## src/rtl/alu_issue_ctrl_pkg.sv

```systemverilog
// Shared definitions for the ALU issue controller: function codes, FSM states
// and the instruction field layout with small field-extraction helpers.
package alu_issue_ctrl_pkg;

   typedef enum logic [2:0] {
      FN_ADI = 3'b000,
      FN_ADD = 3'b001,
      FN_SUB = 3'b010,
      FN_AND = 3'b011,
      FN_OR  = 3'b100,
      FN_XOR = 3'b101,
      FN_LSL = 3'b110,
      FN_LSR = 3'b111
   } alu_func_e;

   typedef enum logic [1:0] {
      ST_IDLE = 2'd0,
      ST_READ = 2'd1,
      ST_EXEC = 2'd2,
      ST_WB   = 2'd3
   } state_e;

   localparam int INSTR_W  = 16;
   localparam int NOP_BIT  = 15;
   localparam int FUNC_MSB = 14;
   localparam int FUNC_LSB = 12;
   localparam int RD_MSB   = 11;
   localparam int RD_LSB   = 8;
   localparam int IMM_MSB  = 7;
   localparam int NIB_MSB  = 3;

   function automatic logic instr_is_nop(input logic [INSTR_W-1:0] ins);
      return ins[NOP_BIT];
   endfunction

   function automatic alu_func_e instr_func(input logic [INSTR_W-1:0] ins);
      return alu_func_e'(ins[FUNC_MSB:FUNC_LSB]);
   endfunction

   function automatic logic [3:0] instr_rd(input logic [INSTR_W-1:0] ins);
      return ins[RD_MSB:RD_LSB];
   endfunction

   function automatic logic [7:0] instr_imm(input logic [INSTR_W-1:0] ins);
      return ins[IMM_MSB:0];
   endfunction

   function automatic logic [3:0] instr_nib(input logic [INSTR_W-1:0] ins);
      return ins[NIB_MSB:0];
   endfunction

endpackage

```

## src/rtl/alu_issue_ctrl_if.sv

```systemverilog
// Instruction issue handshake between an instruction producer (master) and
// the issue controller (slave), plus the retire pulse.
interface alu_issue_ctrl_if;
   import alu_issue_ctrl_pkg::*;

   logic [INSTR_W-1:0] instr_i;
   logic               instr_valid_i;
   logic               instr_ready_o;
   logic               done_o;

   modport master (output instr_i, output instr_valid_i, input instr_ready_o, input done_o);
   modport slave  (input instr_i, input instr_valid_i, output instr_ready_o, output done_o);
endinterface

```

## src/rtl/alu_issue_ctrl_regfile.sv

```systemverilog
// 16x8 register file: async-reset clear, two combinational read ports
// (internal operand fetch and debug) and one synchronous write port.
module alu_issue_ctrl_regfile #(
   parameter int         NREGS     = 16,
   parameter logic [7:0] RESET_VAL = 8'h00
) (
   input  logic       clk_i,
   input  logic       rst_ni,
   input  logic       we,
   input  logic [3:0] waddr,
   input  logic [7:0] wdata,
   input  logic [3:0] raddr,
   output logic [7:0] rdata,
   input  logic [3:0] dbg_addr,
   output logic [7:0] dbg_data
);

   logic [7:0] mem [NREGS];

   // Per-entry flops so every register can be cleared by the async reset.
   for (genvar gi = 0; gi < NREGS; gi++) begin : g_reg
      always_ff @(posedge clk_i or negedge rst_ni) begin
         if (!rst_ni) begin
            mem[gi] <= RESET_VAL;
         end else if (we && (waddr == 4'(gi))) begin
            mem[gi] <= wdata;
         end
      end
   end

   assign rdata    = mem[raddr];
   assign dbg_data = mem[dbg_addr];

endmodule

```

## src/rtl/alu_issue_ctrl.sv

```systemverilog
// Multi-cycle execute controller: accepts an instruction, fetches operand B,
// drives the external ALU, captures its result and writes it back.
module alu_issue_ctrl
   import alu_issue_ctrl_pkg::*;
#(
   parameter int         NREGS     = 16,
   parameter logic [7:0] RESET_VAL = 8'h00
) (
   input  logic                  clk_i,
   input  logic                  rst_ni,
   alu_issue_ctrl_if.slave       instr_bus,
   output logic [7:0]            alu_a_imm_o,
   output logic [3:0]            alu_a_mem_o,
   output logic [7:0]            alu_b_o,
   output logic [2:0]            alu_func_o,
   input  logic [7:0]            alu_result_i,
   input  logic                  alu_fz_i,
   input  logic                  alu_fc_i,
   output logic                  fz_o,
   output logic                  fc_o,
   input  logic [3:0]            dbg_addr_i,
   output logic [7:0]            dbg_data_o
);

   state_e             state_reg, state_next;
   logic [INSTR_W-1:0] instr_reg;
   logic [7:0]         b_reg, res_reg;
   logic               fz_cand_reg, fc_cand_reg;
   logic               fz_reg, fc_reg;
   logic               wb_write;
   logic [7:0]         rd_data;

   alu_issue_ctrl_regfile #(
      .NREGS     (NREGS),
      .RESET_VAL (RESET_VAL)
   ) u_regfile (
      .clk_i    (clk_i),
      .rst_ni   (rst_ni),
      .we       (wb_write),
      .waddr    (instr_rd(instr_reg)),
      .wdata    (res_reg),
      .raddr    (instr_rd(instr_reg)),
      .rdata    (rd_data),
      .dbg_addr (dbg_addr_i),
      .dbg_data (dbg_data_o)
   );

   always_ff @(posedge clk_i or negedge rst_ni) begin
      if (!rst_ni) begin
         state_reg   <= ST_IDLE;
         instr_reg   <= '0;
         b_reg       <= '0;
         res_reg     <= '0;
         fz_cand_reg <= 1'b0;
         fc_cand_reg <= 1'b0;
         fz_reg      <= 1'b0;
         fc_reg      <= 1'b0;
      end else begin
         state_reg <= state_next;
         if (state_reg == ST_IDLE && instr_bus.instr_valid_i) begin
            instr_reg <= instr_bus.instr_i;
         end
         if (state_reg == ST_READ) begin
            b_reg <= rd_data;
         end
         if (state_reg == ST_EXEC) begin
            res_reg     <= alu_result_i;
            fz_cand_reg <= alu_fz_i;
            fc_cand_reg <= alu_fc_i;
         end
         if (wb_write) begin
            fz_reg <= fz_cand_reg;
            fc_reg <= fc_cand_reg;
         end
      end
   end

   always_comb begin
      state_next              = state_reg;
      instr_bus.instr_ready_o = 1'b0;
      instr_bus.done_o        = 1'b0;
      wb_write                = 1'b0;
      alu_func_o              = '0;
      alu_a_imm_o             = '0;
      alu_a_mem_o             = '0;
      alu_b_o                 = '0;
      // Operand/function lines stay quiet while idle; the ALU picks A itself.
      if (state_reg != ST_IDLE) begin
         alu_func_o  = instr_func(instr_reg);
         alu_a_imm_o = instr_imm(instr_reg);
         alu_a_mem_o = instr_nib(instr_reg);
      end
      case (state_reg)
         ST_IDLE: begin
            instr_bus.instr_ready_o = 1'b1;
            if (instr_bus.instr_valid_i) begin
               state_next = ST_READ;
            end
         end
         ST_READ: state_next = ST_EXEC;
         ST_EXEC: begin
            alu_b_o    = b_reg;
            state_next = ST_WB;
         end
         ST_WB: begin
            instr_bus.done_o = 1'b1;
            wb_write         = !instr_is_nop(instr_reg);
            state_next       = ST_IDLE;
         end
         default: state_next = ST_IDLE;
      endcase
   end

   assign fz_o = fz_reg;
   assign fc_o = fc_reg;

endmodule

```

## src/flat_wrapper.sv

```systemverilog
// flat-port wrapper written by rule: the top's interface ports become plain ports
module alu_issue_ctrl_flat import alu_issue_ctrl_pkg::*;
#(
   parameter int         NREGS     = 16,
   parameter logic [7:0] RESET_VAL = 8'h00
)
  (clk_i, rst_ni, alu_a_imm_o, alu_a_mem_o, alu_b_o, alu_func_o, alu_result_i, alu_fz_i, alu_fc_i, fz_o, fc_o, dbg_addr_i, dbg_data_o, instr_bus_instr_i, instr_bus_instr_valid_i, instr_bus_instr_ready_o, instr_bus_done_o);
  alu_issue_ctrl_if instr_bus_i ();
  input  logic clk_i;
  input  logic rst_ni;
  output logic [7:0] alu_a_imm_o;
  output logic [3:0] alu_a_mem_o;
  output logic [7:0] alu_b_o;
  output logic [2:0] alu_func_o;
  input  logic [7:0] alu_result_i;
  input  logic alu_fz_i;
  input  logic alu_fc_i;
  output logic fz_o;
  output logic fc_o;
  input  logic [3:0] dbg_addr_i;
  output logic [7:0] dbg_data_o;
  input wire logic [$bits(instr_bus_i.instr_i)-1:0] instr_bus_instr_i;
  input wire logic [$bits(instr_bus_i.instr_valid_i)-1:0] instr_bus_instr_valid_i;
  output wire logic [$bits(instr_bus_i.instr_ready_o)-1:0] instr_bus_instr_ready_o;
  output wire logic [$bits(instr_bus_i.done_o)-1:0] instr_bus_done_o;
  assign instr_bus_i.instr_i = instr_bus_instr_i;
  assign instr_bus_i.instr_valid_i = instr_bus_instr_valid_i;
  assign instr_bus_instr_ready_o = instr_bus_i.instr_ready_o;
  assign instr_bus_done_o = instr_bus_i.done_o;
  alu_issue_ctrl #(.NREGS(NREGS), .RESET_VAL(RESET_VAL)) u_core (.clk_i(clk_i), .rst_ni(rst_ni), .instr_bus(instr_bus_i), .alu_a_imm_o(alu_a_imm_o), .alu_a_mem_o(alu_a_mem_o), .alu_b_o(alu_b_o), .alu_func_o(alu_func_o), .alu_result_i(alu_result_i), .alu_fz_i(alu_fz_i), .alu_fc_i(alu_fc_i), .fz_o(fz_o), .fc_o(fc_o), .dbg_addr_i(dbg_addr_i), .dbg_data_o(dbg_data_o));
endmodule
```

## config.mk

```make
export PLATFORM = ihp-sg13g2
export DESIGN_NAME = alu_issue_ctrl_flat
export DESIGN_NICKNAME = d
export VERILOG_FILES = /design/src/rtl/alu_issue_ctrl_pkg.sv /design/src/rtl/alu_issue_ctrl_if.sv /design/src/rtl/alu_issue_ctrl_regfile.sv /design/src/rtl/alu_issue_ctrl.sv /design/src/flat_wrapper.sv
export SDC_FILE = /design/constraint.sdc
export NUM_CORES = 1
export LEC_CHECK = 0
export BUFFER_PORTS_ARGS = -buffer_cell sg13g2_buf_2
export CAP_MARGIN = 20
export CELL_PAD_IN_SITES_DETAIL_PLACEMENT = 0
export CELL_PAD_IN_SITES_GLOBAL_PLACEMENT = 1
export CORE_UTILIZATION = 25
export CTS_CLUSTER_DIAMETER = 100
export DETAILED_ROUTE_END_ITERATION = 6
export GPL_ROUTABILITY_DRIVEN = 0
export PLACE_DENSITY = 0.5
export SLEW_MARGIN = 20
export SYNTH_ARGS = -nofsm -noshare
export SYNTH_HDL_FRONTEND = slang
export SYNTH_HIERARCHICAL = 1
export SYNTH_SLANG_ARGS = --single-unit
```

## constraint.sdc

```tcl
create_clock -name clk_i -period 1.6 [get_ports clk_i]
set_input_delay 0.08 -clock clk_i [delete_from_list [all_inputs] [get_ports clk_i]]
set_output_delay 0.08 -clock clk_i [all_outputs]
set_load 0.01 [all_outputs]
```

# [Word level (Yosys, flattened, before mapping)]
# Index checks and enable logic that the tools add are counted.
# W data, S select, Z words.
[totals] word_cells=83 reg_bits=166 ram_bits=0 mem_bits_ro=0 memories=0 latch_bits=0 in_bits=33 out_inout_bits=35
[classes] multipliers=0 mux=15 order_cmp=2 bitwise=2 addsub=0 eq_ne=19 div_mod_pow=0 reduce_logical=21 n_shift=0
[op_table] op="$bmux W8 S4" count=2
[op_table] op="$mux W8" count=6
[op_table] op="$eq A4 B4 Y1 const B" count=8
[op_table] op="$logic_and A1 B1 Y1" count=17
[op_table] op="$eq A4 B3 Y1 const B" count=4
[op_table] op="$ge A5 B5 Y1 const B" count=2
[op_table] op="$not A4 Y5" count=2
[op_table] op="$eq A4 B2 Y1 const B" count=2
[op_table] op="$pmux W2 S4" count=1
[op_table] op="$eq A2 B2 Y1 const B" count=2
[op_table] op="$eq A4 B1 Y1 const B" count=1
[op_table] op="$logic_not A4 Y1" count=1
[op_table] op="$mux W4" count=1
[op_table] op="$mux W1" count=3
[op_table] op="$mux W3" count=1
[op_table] op="$eq A2 B1 Y1 const B" count=1
[op_table] op="$logic_not A2 Y1" count=1
[op_table] op="$mux W2" count=1
[op_table] op="$ne A2 B2 Y1 const B" count=1
[op_table] op="$reduce_bool A2 Y1" count=1
[op_table] op="$logic_not A1 Y1" count=1

# [Longest topological paths before layout]
# Gate-level depths: netlist of the first run.
[logic_depth] ltp_word=4 mapped_depth=6 mapped_depth_nobuf=5

# [Cells and area by module]
# Netlist of the first run, hierarchy kept.
[modules_own_cells] module="alu_issue_ctrl_regfile" cells_per_inst=456 area_each_um2=12534.5 seq_area_each_um2=6270.6 n_inst=1
[modules_own_cells] module="alu_issue_ctrl" cells_per_inst=111 area_each_um2=2850.4 seq_area_each_um2=1861.6 n_inst=1

# [Least setup slack after synthesis of the first run]
# No wires, ideal clock.
[synth_path] path_type="reg-to-reg" start="register u_core.state_reg[1]" end="register u_core/u_regfile/mem[72] (netlist bit)" period_less_slack_ns=1.271 n_path_buf=1 setup_ns=0.123 slack_ns=0.329 t_required_ns=1.477 arrival_time_ns=1.147 path_stages_with_launch=7 cell_sequence="dfrbpq_1 > and2_1 > nor2b_1 > nand3b_1 > nor2_1 > buf_8 > mux2_2"
[synth_via] elab_chain_len=3
[synth_lines] item="start: declaration" line="alu_issue_ctrl.sv:25" source="state_e state_reg, state_next;"
[synth_lines] item="start signal: assignment" line="alu_issue_ctrl.sv:59" source="state_reg <= state_next;"
[synth_lines] item="$eq A2 B2 Y1" line="alu_issue_ctrl.sv:93" source="case (state_reg)"
[synth_lines] item="$mux W1" line="alu_issue_ctrl.sv:93"
[synth_lines] item="net u_core.wb_write" line="alu_issue_ctrl.sv:30" source="logic wb_write;"
[synth_lines] item="$logic_and A1 B1 Y1" line="alu_issue_ctrl_regfile.sv:25" source="end else if (we && (waddr == 4'(gi))) begin"
[synth_lines] item="end signal: indexed assignment" line="alu_issue_ctrl_regfile.sv:26" source="mem[gi] <= wdata;"
[synth_lines] item="end: declaration" line="alu_issue_ctrl_regfile.sv:18" source="logic [7:0] mem [NREGS];"
# The timed path passes the listed nets, and every way through them passes these cells.
# A chain may end at the register's enable or synchronous reset.

# [Final worst setup path of the first run]
[layout_path] start="register u_core.state_reg[0]" end="register u_core/u_regfile/mem[116] (netlist bit)"
# The elaborated chain is that of the path after synthesis.

==> reports/metrics.yaml, run 1 <==
std_cell_rows: 65
leakage_uw: 2.80
io_pins: 68
area.sequential_um2: 8130
synth_flop_cell: "dfrbpq_1"
setup_ws_ps: 110
htreeDepth: 5
pre_cts_ws_ps: -21.4
power_uw: 17600
dp_hpwl_um: 25800
outcome: "finished with violations"
final_layout_size_suffix_gt1_share_pct: 21.6
worst_pin_slew_ps: 381
die-area_um2: 80100
grt_first_pass_wirelength_um: 49500
largest_reg_flops: 128
cp-end-kind: "flip-flop"
synthTopCellsByArea: "dfrbpq_1 53%, mux2_1 18%, mux4_1 16%"
setup_violations: 0
yosysWarningCount: 5
diodes: 0
finalHoldViolCount: 0
taps: 0
route.metal4.wl_um: 1060
tns_ps: 0
drv_fanout: 1
core_area_um2: 60900
criticalPathCategory: "reg2reg"
clock-sinks: 166
die_h_um: 283
holdWs_ps: 83.6
synth.distinct_cells: 22
finalClockSkew_ps: 5.96
grt_max_degree: 17
yosys.cell_count.top_type: "dfrbpq_1"
synth_nets: 600
max_freq_mhz: 671
hold_path_class: "in2async"
power_density_nw_per_um2: 962
critPathRequiredTime_ps: 1850
metal3_length_um: 17000
netlist_area_um2: 15400
grt_use_total_pct: 5.61
num-nets-final: 806
cp_cell_sequence: "and2_1 -> nor2b_1 -> nand3b_1 -> nor3_2 -> buf_2 -> mux2_1"
routed_wl_um: 34200
cts_root_buf: "buf_8"
slowest_delay_ps: 230
slew_headroom_pct: 84.8
yosysSeqAreaShare_pct: 52.9
cts_buffer_depth: 3
vias: 5380
dr.first_iter.drc_count: 230
drv_cap: 0
wire_per_inst_um: 44.0
detail-route-antenna-nets: 0
yosys-top-cells-count: "166 x dfrbpq_1, 156 x mux2_1, 64 x mux4_1, 32 x a22oi_1, 30 x buf_1"
path_max_fanout: 5
io_buffers: 67
synth_top_cell_by_area: "dfrbpq_1"
arrival_ps: 1740
num-fill-cells: 3868
synth_top_area_share_pct: 52.9
antenna_found_initial: 0
area_delta_synth_final_pct: 19.0
initial_core_util_pct: 25.3
syn_area_per_cell_um2: 27.1
multi_input_area_um2: 6460
clock_latency_ps: 370
rsz0062_at_grt: "false"
vdd_drop_max_uv: 6640
drt-pass1-iter-count: 4
slowest_stage: "dfrbpq_1"
drc: 0
fin_crit_sh_pct: 93.1
grt_overflow_total: 0
final_cell_area_um2: 18300
maxSlewViolCount: 0
clk_pin_slew_ps: 30
synth-seq-cells: 166
cts_tree: "built"
fin_crit_ps: 1490
vias_per_cell: 6.92
violations: "max-fanout violations"
synthCells: 567
grt_pass1_vias: 6019
placed_area_um2: 16300
metal2_length_um: 16200
cts_buffers: 49
worstSetupStartpointType: "flip-flop"
die_w_um: 283
==> cells in the final DEF (no fill, tap or decap), drive strengths merged <==
master	instances
nand3	1
nand2b	3
dfrbpq	166
nor2	14
or2	1
nand2	18
inv	6
a22oi	32
and2	11
mux2	164
nor2b	18
dlygate4sd3	27
mux4	64
nor4	1
nand3b	2
nor3	6
buf	243
==> worst max-delay path, delay by kind of cell (launching register included) <==
| kind | cells | cell delay [ps] |
|---|---|---|
| buf+inv | 1 | 200 |
| flops | 1 | 230 |
| mux | 1 | 190 |
| simple gates | 4 | 730 |
==> power by group <==
| group | internal, uW | switching (uW) |
|---|---|---|
| Sequential | 7760 | 780 |
| Combinational | 2790 | 1910 |
| Clock | 2980 | 1390 |
| Total | 13500 | 4080 |
==> routing by layer <==
layer | vias to the layer above | global-route usage (%) | part of all wire (%)
Metal4 | 0 | 0.188 | 3.1
Metal5 | - | 0 | 0
Metal2 | 2555 | 12.4 | 47
Metal3 | 90 | 10.1 | 50
Metal1 | 2735 | - | -
==> logic make-up (layout without fill, tap and decap cells) <==
kind of cell	after synthesis	in the layout	share of synthesized area, %
DFF	166	166	52.9
and+or+nand+nor	75	75	4.29
muxes	228	228	35.3
buffers and inverters	66	276	5.31
AOI/OAI and AO/OA	32	32	2.26
==> stage by stage <==
| stage | utilization, % | cells |
|---|---|---|
| 2_1_floorplan | - | 567 |
| 3_3_place_gp | 26.7 | 693 |
| 3_5_place_dp | 26.7 | 693 |
| 4_1_cts | 30.0 | 775 |
| 5_1_grt | 30.1 | 777 |
| 6_report | 30.1 | 777 |
==> layout make-up <==
type / instances / area share, %
clock inverter: 6 / 0.178
clock buffer: 49 / 8.22
sequential: 166 / 44.4
multi-input combinational: 335 / 35.3
timing repair buffer: 221 / 11.9
==> path summary, 6_finish.rpt <==
kind	to	cells past startpoint	startpoint	slack [ps]
worst min register to register	u_core/b_reg[3]	1	u_core/b_reg[3]	310
worst min-delay path	u_core/b_reg[0]	2	rst_ni	80
min in group clk_i	u_core/res_reg[1]	3	alu_result_i[1]	260
worst max register to register	u_core/u_regfile/mem[116]	6	u_core/state_reg[0]	110
worst max-delay path	u_core/u_regfile/mem[116]	6	u_core/state_reg[0]	110
max in group asynchronous	u_core/u_regfile/mem[61]	3	rst_ni	1060
==> timing repair <==
| action | in CTS | in global routing |
|---|---|---|
| pin swaps | 0 | 2 |
| hold buffers | 27 | 0 |
| hold endpoints to repair | 27 | 0 |
| endpoints found under the setup margin | 8 | 28 |
| resized for setup | 2 | 4 |
| setup buffers | 0 | 2 |
Power figures use the tool's default switching activity.
==> run 2, diff against run 1 <==
CORE_ASPECT_RATIO = 0.9   (was not set)
CORE_MARGIN = 20   (was not set)
SLEW_MARGIN = not set   (was 20)
==> run 2 against run 1 <==
The flow still finishes with violations (max-fanout violations); sequential cell count did not move; sequential share of layout area fell by 0.12 points; first-iteration DRC count fell by 1.7%; critical endpoint is now u_core/u_regfile/mem[91]; largest cell class unchanged.
==> reports/metrics.yaml, run 2 (synthesized netlist as in run 1, its figures left out) <==
diodes: 0
taps: 0
die-area_um2: 83000
cts_buffers: 49
slowest_stage: "nor3_1"
route.metal4.wl_um: 268
htreeDepth: 5
drt-pass1-iter-count: 4
finalClockSkew_ps: 6.88
io_pins: 68
startpoint: "u_core/state_reg[1]"
slew_headroom_pct: 87.1
pre_cts_ws_ps: -19.7
setup_ws_ps: 122
hold_path_class: "in2async"
setup_violations: 0
reg2reg_slack_ps: 120
slowest_delay_ps: 270
p_sw_share_pct: 23.5
clock-sinks: 166
worstSetupStartpointType: "flip-flop"
metal3_length_um: 18300
drv_fanout: 1
fin_crit_sh_pct: 92.4
cp-end-kind: "flip-flop"
initial_core_util_pct: 25.6
rsz0062_at_grt: "false"
io_buffers: 67
path_max_fanout: 5
die_w_um: 302
dp_hpwl_um: 26600
holdWs_ps: 85.7
detail-route-antenna-nets: 0
antenna_found_initial: 0
drc: 0
maxSlewViolCount: 0
grt_use_total_pct: 5.70
metal2_length_um: 17100
largest_reg_flops: 128
vdd_drop_max_uv: 7340
clk_pin_slew_ps: 30
cts_buffer_depth: 3
grt_max_degree: 17
num-nets-final: 803
timing.rr.start: "u_core/state_reg[1]"
vias: 5380
rr_endpoint: "u_core/u_regfile/mem[91]"
arrival_ps: 1730
finalHoldViolCount: 0
fin_crit_ps: 1480
max_freq_mhz: 676
wire_per_inst_um: 46.1
mostFrequentLayoutCell: "dfrbpq_1"
critPathBufInv: 1
placedCellCount: 691
grt_pass1_vias: 6235
dr.max_layer_used: "Metal5"
die_h_um: 275
critPathRequiredTime_ps: 1850
final_layout_size_suffix_gt1_share_pct: 22.7
criticalPathCategory: "reg2reg"
grt_first_pass_wirelength_um: 52000
grt_overflow_total: 0
std_cell_rows: 61
internal_power_uw: 13600
violations: "max-fanout violations"
drv_cap: 0
critical_path.top_delay_family: "simple AND/OR/NAND/NOR gates"
layout_common_cells: "165 x dfrbpq_1, 156 x mux2_1, 94 x buf_2, 79 x buf_1, 64 x mux4_1"
pwr-share-clk_pct: 24.7
routed_wl_um: 35700
power_frac_seq_pct: 48.7
area_delta_synth_final_pct: 19.3
cts_root_buf: "buf_8"
switchingPower_uw: 4160
worst_pin_slew_ps: 324
finalNonFillerCells: 774
leakage_uw: 2.76
clock_latency_ps: 380
core_area_um2: 60200
vias_per_cell: 6.95
outcome: "finished with violations"
cts_tree: "built"
cp_cell_sequence: "and2_1 -> nor2b_2 -> nand2b_1 -> nor3_1 -> buf_2 -> mux2_1"
reg2reg_depth: 6
p_comb_share_pct: 26.7
power_density_nw_per_um2: 966
dr.first_iter.drc_count: 226
## run 2: cell count changes in the layout (fill, tap and decap cells not counted)
| cell | previous run | this run |
|---|---|---|
| buf_1 | 91 | 79 |
| buf_2 | 88 | 94 |
| buf_4 | 8 | 5 |
| buf_8 | 40 | 46 |
| dfrbpq_1 | 166 | 165 |
| dfrbpq_2 | 0 | 1 |
| nor2_1 | 12 | 13 |
| nor2_2 | 2 | 1 |
| nor4_1 | 0 | 1 |
| nor4_2 | 1 | 0 |
## run 2: final cells by class
cell class,instances,area [um^2]
Clock buffer,49,1500
Clock inverter,6,32.7
Fill cell,3814,41900
Multi-Input combinational cell,335,6440
Sequential cell,166,8130
Timing Repair Buffer,218,2250
## run 2: worst max path at each step
stage | endpoint | slack (ps) | cells past startpoint
6_report | u_core/u_regfile/mem[91] | 120 | 6
4_1_cts | u_core/u_regfile/mem[103] | 20 | 6
2_1_floorplan | u_core/u_regfile/mem[72] | 330 | 6
3_3_place_gp | u_core/u_regfile/mem[88] | -40 | 5
3_5_place_dp | u_core/u_regfile/mem[91] | -20 | 6
5_1_grt | u_core/u_regfile/mem[91] | 20 | 6
## run 2: power by group through the flow
stage	Clock [uW]	Sequential, uW	Combinational (uW)
finish	4380	8630	4730
global route	4630	8790	5090
CTS	4430	8640	4780
detailed placement	0	8680	4720
global placement	0	8640	4680
floorplan	0	8260	3560
## run 2: through the flow
step / utilization (%) / cell area [um^2] / power (uW) / TNS, ps
2_1_floorplan: - / 15400 / 11800 / 0
3_3_place_gp: 27.2 / 16400 / 13300 / -210
3_5_place_dp: 27.2 / 16400 / 13400 / -82.2
4_1_cts: 30.5 / 18300 / 17900 / 0
5_1_grt: 30.5 / 18400 / 18500 / 0
6_report: 30.5 / 18400 / 17700 / 0
## run 2: per-layer routing
metal,up-vias,GRT usage (%)
Metal1,2746,-
Metal5,-,0
Metal2,2585,12.2
Metal4,2,0.0255
Metal3,47,10.6
## run 2: repair_timing
item | CTS | global route
pin swaps | 0 | 1
setup buffers | 0 | 1
setup endpoints to repair | 5 | 67
endpoints found under the hold margin | 27 | 0
hold buffers | 27 | 0
resized for setup | 1 | 4
==> run 3, diff against run 2 <==
CORE_ASPECT_RATIO = 0.6   (was 0.9)
clock period = 1.4 ns   (was 1.6 ns; I/O delays follow)
==> run 3 against run 2 <==
The run still ends with max-fanout violations unresolved; critical endpoint is now u_core/u_regfile/mem[43]; total power rose by 28%; combinational power rose by 22%; register-to-register slack got worse by 30 ps; worst hold slack got worse by 23 ps; critical path depth did not move; sequential share of layout area fell by 2.5 points; sequential power rose by 14%; critical path type unchanged; die area rose by 0.75%; clock skew fell by 0.84 ps; largest power group unchanged.
==> reports/metrics.yaml, run 3 (synthesized netlist as in run 1, its figures left out) <==
outcome: "finished with violations"
violations: "max-fanout violations"
internal_power_uw: 17400
leakage_uw: 2.73
route.metal4.wl_um: 279
detail-route-antenna-nets: 0
num-fill-cells: 3776
slowest_stage: "nand3b_1"
initial_core_util_pct: 25.5
finalClockSkew_ps: 6.04
clk_pin_slew_ps: 20
diodes: 0
worstSetupStartpointType: "flip-flop"
clock-sinks: 166
fin_crit_ps: 1310
drv_cap: 0
cts_buffer_depth: 3
drt-pass1-iter-count: 4
num-nets-final: 813
wire_per_inst_um: 47.1
p_sw_share_pct: 23.1
routed_wl_um: 37000
cts_tree: "built"
cp_cell_sequence: "and2_1 -> nor2b_2 -> nand3b_1 -> nor2_1 -> buf_1 -> mux2_1"
power_density_nw_per_um2: 1160
timing.rr.start: "u_core/state_reg[1]"
largest_reg_flops: 128
pre_cts_ws_ps: -57.4
io_pins: 68
critPathRequiredTime_ps: 1570
hold_path_class: "in2async"
grt_first_pass_wirelength_um: 53400
drv_fanout: 1
dp_hpwl_um: 28100
grt_use_total_pct: 5.81
reg2reg_slack_ps: 90
core_area_um2: 60400
max_freq_mhz: 763
fin_util_pct: 32.2
switchingPower_uw: 5220
metal2_length_um: 16400
taps: 0
p_comb_share_pct: 25.4
setup_ws_ps: 89.4
holdWs_ps: 63.2
htreeDepth: 5
rr_endpoint: "u_core/u_regfile/mem[43]"
criticalPathCategory: "reg2reg"
area.sequential_um2: 8130
cts_buffers: 49
area_delta_synth_final_pct: 26.3
power_frac_seq_pct: 43.6
final_layout_size_suffix_gt1_share_pct: 25.9
setup_violations: 0
multi_input_area_um2: 6490
worst_pin_slew_ps: 298
die_w_um: 360
layout_common_cells: "165 x dfrbpq_1, 156 x mux2_1, 95 x buf_2, 70 x buf_1, 64 x mux4_1"
cp-end-kind: "flip-flop"
arrival_ps: 1480
pwr-share-clk_pct: 31.0
slew_headroom_pct: 88.1
grt_pass1_vias: 6389
slowest_delay_ps: 250
die_h_um: 232
clock_latency_ps: 290
reg2reg_depth: 6
path_max_fanout: 5
std_cell_rows: 50
finalHoldViolCount: 0
mostFrequentLayoutCell: "dfrbpq_1"
grt_overflow_total: 0
drc: 0
fin_crit_sh_pct: 93.6
metal3_length_um: 20300
vias: 5462
grt_max_degree: 17
die-area_um2: 83600
vias_per_cell: 6.97
maxSlewViolCount: 0
dr.first_iter.drc_count: 223
io_buffers: 67
vdd_drop_max_uv: 15600
cts_root_buf: "buf_16"
antenna_found_initial: 0
-- run 3: per-stage QoR --
stage | instances | total power, uW | area, um^2 | setup TNS [ps]
after floorplan | 567 | 13500 | 15400 | 0
after global placement | 700 | 15500 | 16600 | -559
after detailed placement | 700 | 15600 | 16600 | -993
after CTS | 783 | 22700 | 19400 | -734
after global routing | 784 | 23500 | 19400 | -6.39
final | 784 | 22600 | 19400 | 0
-- run 3: worst max-delay path: cells and delay by family (launching register included) --
family	cells	cell delay, ps
buf+inv	1	180
simple gates	4	660
mux	1	190
flops	1	170
-- run 3: layout make-up --
cell class	instances	share of cell area (%)
clock inverter	6	0.168
clock buffer	49	11.4
multi-input combinational	335	33.4
sequential	166	41.9
timing repair buffer	228	13.1
-- run 3: worst max-delay path by stage --
stage,cells after the start,endpoint,start
after floorplan,6,u_core/u_regfile/mem[72],u_core/state_reg[1]
after global placement,6,u_core/u_regfile/mem[29],u_core/state_reg[0]
after detailed placement,6,u_core/u_regfile/mem[61],u_core/state_reg[1]
after CTS,6,u_core/u_regfile/mem[123],u_core/state_reg[1]
after global routing,6,u_core/u_regfile/mem[43],u_core/state_reg[1]
final,6,u_core/u_regfile/mem[43],u_core/state_reg[1]
-- run 3: per-layer routing --
layer   part of all wire [%]  global-route usage, %  vias to the layer above
Metal5                     0                      0                        -
Metal4                  0.75                 0.0254                        0
Metal3                    55                   11.6                       55
Metal2                    44                   11.5                     2644
Metal1                     -                      -                     2763
-- run 3: what timing repair did --
item | in CTS | in global routing
gates resized for setup | 6 | 9
pin swaps | 2 | 2
setup endpoints to repair | 37 | 124
setup buffers | 1 | 1
endpoints found under the hold margin | 27 | 0
hold buffers | 27 | 0
-- run 3: power by group through the flow --
stage | registers [uW] | logic [uW] | clock network, uW
after global routing | 10100 | 6170 | 7270
after floorplan | 9440 | 4070 | 0
after global placement | 9840 | 5690 | 0
final | 9870 | 5750 | 7010
after CTS | 9880 | 5780 | 7060
after detailed placement | 9910 | 5690 | 0
